<file path="config.mk">
export PLATFORM = asap7
export DESIGN_NAME = i2c_txn_scheduler
export DESIGN_NICKNAME = d
export VERILOG_FILES = /design/src/rtl/i2c_sched_pkg.sv /design/src/rtl/i2c_txn_scheduler_rr_arbiter.sv /design/src/rtl/i2c_txn_scheduler.sv
export SDC_FILE = /design/constraint.sdc
export NUM_CORES = 1
export LEC_CHECK = 0
export BUFFER_PORTS_ARGS = -buffer_cell BUFx2_ASAP7_75t_R
export CAP_MARGIN = 20
export CORE_AREA = 2.5 2.5 17.3 16.1
export CORNER = TC
export DETAILED_ROUTE_END_ITERATION = 7
export DIE_AREA = 0 0 19.8 18.6
export HOLD_SLACK_MARGIN = 10.0
export PLACE_DENSITY_LB_ADDON = 0.05
export SETUP_SLACK_MARGIN = 15.0
export SYNTH_ARGS = -nofsm -noshare
export SYNTH_HDL_FRONTEND = slang
export SYNTH_HIERARCHICAL = 1
export SYNTH_MINIMUM_KEEP_SIZE = 0
export SYNTH_SLANG_ARGS = --single-unit
</file>
<file path="constraint.sdc">
# times in ps, capacitances in fF
create_clock -name clk -period 477 [get_ports clk]
set_input_delay 119.25 -clock clk [delete_from_list [all_inputs] [get_ports clk]]
set_output_delay 119.25 -clock clk [all_outputs]
set_load 1 [all_outputs]
</file>
<file path="src/rtl/i2c_sched_pkg.sv">
// Shared encodings for the I2C transaction scheduler: engine ops, FSM states,
// frame lengths and the per-step op lookup.
package i2c_sched_pkg;

  typedef enum logic [2:0] {
    OP_START     = 3'd0,
    OP_WRITE     = 3'd1,
    OP_READ_ACK  = 3'd2,
    OP_READ_NACK = 3'd3,
    OP_STOP      = 3'd4
  } m_op_t;

  typedef enum logic [2:0] {
    S_IDLE,
    S_GRANT,
    S_ISSUE,
    S_WAIT,
    S_NEXT,
    S_FINISH,
    S_ABORT
  } state_t;

  localparam logic [3:0] WR_STEPS  = 4'd7;
  localparam logic [3:0] RD_STEPS  = 4'd14;
  localparam logic [3:0] RD_OPCODE = 4'hA;

  function automatic logic is_read(input logic [7:0] cmd);
    return cmd[7:4] == RD_OPCODE;
  endfunction

  // Read frames reuse steps 0-6 as the register-pointer write frame.
  function automatic m_op_t step_op(input logic [3:0] s);
    case (s)
      4'd0, 4'd7:                          step_op = OP_START;
      4'd1, 4'd2, 4'd3, 4'd4, 4'd5, 4'd8:  step_op = OP_WRITE;
      4'd9, 4'd10, 4'd11:                  step_op = OP_READ_ACK;
      4'd12:                               step_op = OP_READ_NACK;
      default:                             step_op = OP_STOP;
    endcase
  endfunction

endpackage

</file>
<file path="src/rtl/i2c_txn_scheduler_rr_arbiter.sv">
// Round-robin arbiter: one-hot grant starting the search at the priority
// pointer; the pointer moves past the winner when the grant is accepted.
module rr_arbiter #(
  parameter int NUM_REQ = 3,
  parameter int IDX_W   = (NUM_REQ > 1) ? $clog2(NUM_REQ) : 1
) (
  input  logic               clk,
  input  logic               reset,
  input  logic [NUM_REQ-1:0] req,
  input  logic               accept,
  output logic [NUM_REQ-1:0] grant,
  output logic [IDX_W-1:0]   grant_idx
);

  logic [IDX_W-1:0] ptr;

  function automatic logic [IDX_W-1:0] wrap_idx(input logic [IDX_W-1:0] base, input int off);
    int sum;
    sum = int'(base) + off;
    if (sum >= NUM_REQ) sum -= NUM_REQ;
    return IDX_W'(sum);
  endfunction

  // Scan from farthest to nearest so the requester closest to ptr wins.
  always_comb begin
    // NOTE: every output gets a default before the loop so no latch is inferred.
    grant     = '0;
    grant_idx = '0;
    for (int i = NUM_REQ - 1; i >= 0; i--) begin
      if (req[wrap_idx(ptr, i)]) begin
        grant                   = '0;
        grant[wrap_idx(ptr, i)] = 1'b1;
        grant_idx               = wrap_idx(ptr, i);
      end
    end
  end

  always_ff @(posedge clk) begin
    if (!reset)      ptr <= '0;
    else if (accept) ptr <= wrap_idx(grant_idx, 1);
  end

endmodule

</file>
<file path="src/rtl/i2c_txn_scheduler.sv">
// Shares one byte-level I2C master engine between requesters and sequences the
// fixed 4-byte command frames (plus 4-byte readback for 0xAx opcodes).
module i2c_txn_scheduler
  import i2c_sched_pkg::*;
#(
  parameter int          NUM_REQ  = 3,
  parameter logic [6:0]  SLV_ADDR = 7'h55,
  parameter logic [15:0] TIMEOUT  = 16'd50000
) (
  input  logic                  clk,
  input  logic                  reset,
  input  logic [NUM_REQ-1:0]    req,
  input  logic [8*NUM_REQ-1:0]  req_cmd,
  input  logic [24*NUM_REQ-1:0] req_data,
  output logic [NUM_REQ-1:0]    gnt,
  output logic [NUM_REQ-1:0]    done,
  output logic                  err,
  output logic [31:0]           rd_data,
  output logic                  busy,
  output logic                  m_valid,
  output logic [2:0]            m_op,
  output logic [7:0]            m_tx,
  input  logic                  m_ready,
  input  logic                  m_done,
  input  logic [7:0]            m_rx,
  input  logic                  m_nack
);

  localparam int IDX_W = (NUM_REQ > 1) ? $clog2(NUM_REQ) : 1;

  state_t             state;
  logic [3:0]         step;
  logic [15:0]        wd;
  logic [7:0]         cmd_q;
  logic [23:0]        data_q;
  logic [31:0]        rx_shift;
  logic               nack_q;
  logic [NUM_REQ-1:0] arb_gnt;
  logic [IDX_W-1:0]   arb_idx;
  logic               arb_accept;
  logic [7:0]         win_cmd;
  logic [23:0]        win_data;
  logic               last_step;
  logic               wd_expired;

  rr_arbiter #(.NUM_REQ(NUM_REQ), .IDX_W(IDX_W)) u_arb (
    .clk       (clk),
    .reset     (reset),
    .req       (req),
    .accept    (arb_accept),
    .grant     (arb_gnt),
    .grant_idx (arb_idx)
  );

  assign arb_accept = (state == S_GRANT) && (|req);
  assign win_cmd    = req_cmd[8*arb_idx +: 8];
  assign win_data   = req_data[24*arb_idx +: 24];
  assign last_step  = step == ((is_read(cmd_q) ? RD_STEPS : WR_STEPS) - 4'd1);
  assign wd_expired = wd >= TIMEOUT - 16'd1;

  function automatic logic [7:0] step_tx(input logic [3:0] s, input logic [7:0] c,
                                         input logic [23:0] d);
    case (s)
      4'd1:    step_tx = {SLV_ADDR, 1'b0};
      4'd2:    step_tx = c;
      4'd3:    step_tx = d[23:16];
      4'd4:    step_tx = d[15:8];
      4'd5:    step_tx = d[7:0];
      4'd8:    step_tx = {SLV_ADDR, 1'b1};
      default: step_tx = 8'h00;
    endcase
  endfunction

  // The command for the next step is loaded on the way into ISSUE so each
  // step costs ISSUE, WAIT, NEXT when the engine is fast.
  always_ff @(posedge clk) begin
    // NOTE: all state here uses non-blocking assignment so every branch sees
    // the pre-edge values of step, wd and m_op.
    if (!reset) begin
      state    <= S_IDLE;
      step     <= '0;
      wd       <= '0;
      gnt      <= '0;
      done     <= '0;
      err      <= 1'b0;
      rd_data  <= '0;
      busy     <= 1'b0;
      m_valid  <= 1'b0;
      m_op     <= '0;
      m_tx     <= '0;
      cmd_q    <= '0;
      data_q   <= '0;
      rx_shift <= '0;
      nack_q   <= 1'b0;
    end else begin
      case (state)
        S_IDLE: begin
          if (|req) begin
            state <= S_GRANT;
            busy  <= 1'b1;
          end
        end
        S_GRANT: begin
          if (|req) begin
            gnt      <= arb_gnt;
            cmd_q    <= win_cmd;
            data_q   <= win_data;
            step     <= '0;
            wd       <= '0;
            rx_shift <= '0;
            nack_q   <= 1'b0;
            m_valid  <= 1'b1;
            m_op     <= step_op(4'd0);
            m_tx     <= step_tx(4'd0, win_cmd, win_data);
            state    <= S_ISSUE;
          end else begin
            state <= S_IDLE;
            busy  <= 1'b0;
          end
        end
        S_ISSUE: begin
          if (m_ready) begin
            m_valid <= 1'b0;
            wd      <= wd + 16'd1;
            state   <= S_WAIT;
          end else if (wd_expired) begin
            m_op  <= OP_STOP;
            m_tx  <= 8'h00;
            wd    <= '0;
            state <= S_ABORT;
          end else begin
            wd <= wd + 16'd1;
          end
        end
        S_WAIT: begin
          if (m_done) begin
            nack_q <= m_nack && (m_op == OP_WRITE);
            if (m_op == OP_READ_ACK || m_op == OP_READ_NACK)
              rx_shift <= {rx_shift[23:0], m_rx};
            state <= S_NEXT;
          end else if (wd_expired) begin
            m_valid <= 1'b1;
            m_op    <= OP_STOP;
            m_tx    <= 8'h00;
            wd      <= '0;
            state   <= S_ABORT;
          end else begin
            wd <= wd + 16'd1;
          end
        end
        S_NEXT: begin
          if (nack_q) begin
            m_valid <= 1'b1;
            m_op    <= OP_STOP;
            m_tx    <= 8'h00;
            wd      <= '0;
            state   <= S_ABORT;
          end else if (last_step) begin
            done    <= gnt;
            err     <= 1'b0;
            rd_data <= rx_shift;
            state   <= S_FINISH;
          end else begin
            step    <= step + 4'd1;
            m_valid <= 1'b1;
            m_op    <= step_op(step + 4'd1);
            m_tx    <= step_tx(step + 4'd1, cmd_q, data_q);
            wd      <= '0;
            state   <= S_ISSUE;
          end
        end
        S_ABORT: begin
          // Once STOP is accepted, its completion or the watchdog ends the abort.
          if ((!m_valid && m_done) || wd_expired) begin
            m_valid <= 1'b0;
            done    <= gnt;
            err     <= 1'b1;
            rd_data <= rx_shift;
            state   <= S_FINISH;
          end else begin
            wd <= wd + 16'd1;
            if (m_valid && m_ready) m_valid <= 1'b0;
          end
        end
        S_FINISH: begin
          done  <= '0;
          gnt   <= '0;
          busy  <= 1'b0;
          state <= S_IDLE;
        end
        default: state <= S_IDLE;
      endcase
    end
  end

endmodule

</file>
==> results.cfg <==
[placed_design]
dpl_worst_slack_ps = 52.5
io_buffers = 163
post-dp-hpwl_um = 1850
gp_congestion = 0.540

[cts]
tritoncts = done
clk_path_buf_depth = 2
hold_buffers = 0
ctsResizeCount = 0
cts_made_buffers = 17
clkSinkCount = 142
clk_latency_ps = 85
htree_levels = 4
cts_setup_buffers = 0
clkTransAtPathRegs_ps = 17
cts_root_buffer = BUFx4

[worst_setup_path]
critPathRequiredTime_ps = 547
r2r_end = wd[14]$_SDFFE_PN0P_
crit_type = reg2reg
startpoint_type = flop
r2r_slack_ps = 62
crit_fanout = 11
crit_buf_inv = 1
path_depth = 7
worstPathCellList = INVx1 -> OR3x1 -> OR4x1 -> NAND3x1 -> AO21x1 -> AND2x2 -> AO32x1
crit_path_max_incr_delay_ps = 87
r2r_cells = 7
crit_end = wd[14]$_SDFFE_PN0P_
crit_slowest_cell = DFFHQNx1
end_kind = flop
crit_path_start = state[0]$_SDFFE_PN0P_
regToRegStartpoint = state[0]$_SDFFE_PN0P_
cp.arrival_ps = 485
critPathTopFamily = simple AND/OR/NAND/NOR gates

[yosys]
yosysTopAreaCell = DFFHQNx1
synthesis.nets = 1018
synth.cell_area_um2 = 110
synthCells = 906
yosysWarnings = 33
syn_avg_cell_area_um2 = 0.122
synth_top_area_share_pct = 37.5
synth_ff_type = DFFHQNx1
async_reset_ff_share_pct = 0
synthTopCellsByCount = INVx1, DFFHQNx1, OA211x2
ys_types = 38
synth.area.top_cells = DFFHQNx1, OA211x2, INVx1, AND2x2, AO21x1
ys_ff_latch = 142
yosysSeqAreaShare_pct = 37.5
synth.most_common_cell = INVx1

[grt]
grt_max_degree = 57
grt_pass1_wl_um = 3760
grt-ovfl-total = 0
gr-usage-all-layers_pct = 7.85
grt_pass1_vias = 7473

[floorplanning]
start_util_pct = 56.6
die-width_um = 19.8
dieHeight_um = 18.6
rows = 49
core_um2 = 195
die_area_um2 = 368
io_pins = 164

[route]
routed_wl_um = 2450
drt-initial-drc-count = 323
viasPerCell = 7.11
first_pass_iters = 4
ant_nets = 0
post-route-drc-count = 0
vias = 8158
routed_wire_length_per_instance_um = 2.14

[outcome]
status = completed

[sta]
fmax_ghz = 2.41
rsz0062_at_grt = no
finalCriticalPeriod_ps = 415
worst_pin_slew_ps = 131
hold_viol = 0
maxSlewHeadroom_pct = 59.1
maxSlewViolCount = 0
finClkSkew_ps = 6.55
worst_slack_ps = 62.5
setup_viol_count_final = 0
setup-tns-final_ps = 0
period_share_pct = 86.9

[cells_and_area]
num_antenna_cells = 0
drive_gt1_share_pct = 41.0
synthToLayoutAreaGrowth_pct = 15.6
nNetsFinal = 1150

[run]
maxCapViolations = 0

[power_and_ir_drop]
power.density_nw_per_um2 = 7280
ir_drop_mv = 2.74
leakage_uw = 0.123

[hold_path]
min_path_type = reg2reg
-- how the worst min path moves through the flow --
stage	from	to	slack, ps	cells past startpoint
after floorplan	cmd_q[6]$_SDFFE_PN0P_	cmd_q[6]$_SDFFE_PN0P_	60	1
after global placement	cmd_q[6]$_SDFFE_PN0P_	cmd_q[6]$_SDFFE_PN0P_	68	1
after detailed placement	cmd_q[6]$_SDFFE_PN0P_	cmd_q[6]$_SDFFE_PN0P_	69	1
after CTS	m_rx[1]	rx_shift[1]$_SDFFE_PN0P_	69	3
after global routing	m_rx[4]	rx_shift[4]$_SDFFE_PN0P_	66	3
final	cmd_q[6]$_SDFFE_PN0P_	cmd_q[6]$_SDFFE_PN0P_	68	1
-- cells by family after synthesis --
logic type	count (synthesis)	share of synthesized area (%)
buf+inv	215	10.7
xor+xnor	1	0.145
flops	142	37.5
compound gates	277	29.3
simple gates	271	22.4
-- state kept, by name, summed over array words and instances, names as in the netlist --
name and count:
rd_data 32, rx_shift 32, data_q 24, wd 16, cmd_q 8, m_tx 8
step 4, done 3, gnt 3, m_op 3, state 3, u_arb/ptr 2
busy 1, err 1, m_valid 1, nack_q 1
-- power by group --
| group | total, µW | leakage, µW | switching (µW) | internal [µW] |
|---|---|---|---|---|
| clock | 383 | 0.00860 | 151 | 233 |
| combinational | 154 | 0.0833 | 83.1 | 70.6 |
| sequential | 393 | 0.0313 | 12.3 | 380 |
-- metrics by stage --
step	utilization (%)	hold slack, ps	std cells	total power (µW)	instance area (µm²)
after detailed placement	62.4	68.6	1117	559	122
final	65.5	68.1	1148	930	128
after CTS	65.5	68.8	1148	933	128
after floorplan	-	60.0	906	531	110
after global placement	62.4	68.1	1117	558	122
after global routing	65.5	66.4	1148	952	128
-- cell type report --
type | count | area [µm²]
clock inverters | 8 | 0.962
repair buffers | 179 | 13.5
clock buffers | 23 | 5.07
fillers | 1109 | 67.3
inverters | 149 | 6.55
multi-input cells | 549 | 57.3
well taps | 98 | 2.86
flip-flops and latches | 142 | 41.4
-- per-layer routing --
| metal | wire (µm) | vias to the layer above | global-route usage [%] |
|---|---|---|---|
| M1 | - | 3374 | - |
| M2 | 944 | 4257 | 16.7 |
| M3 | 1090 | 436 | 14.2 |
| M4 | 299 | 91 | 4.83 |
| M5 | 125 | 0 | 3.03 |
| M6 | 0 | 0 | 0 |
| M7 | 0 | - | 0 |
-- layout by cell type, fill, tap and decap left out, types with 6 or more instances in the layout --
cell,instances
OR3x1,19
AO21x1,61
OAI22x1,9
OA21x2,51
AND3x1,55
AO32x1,7
BUFx3,13
NAND2x1,48
BUFx2,163
BUFx10,17
OA211x2,75
DFFHQNx1,142
OR4x1,6
NOR2x1,53
INVx1,147
AOI21x1,13
AO221x1,31
AND2x2,62
OA22x2,9
AND4x1,9
Note: power is estimated with default switching activity, not from simulation.
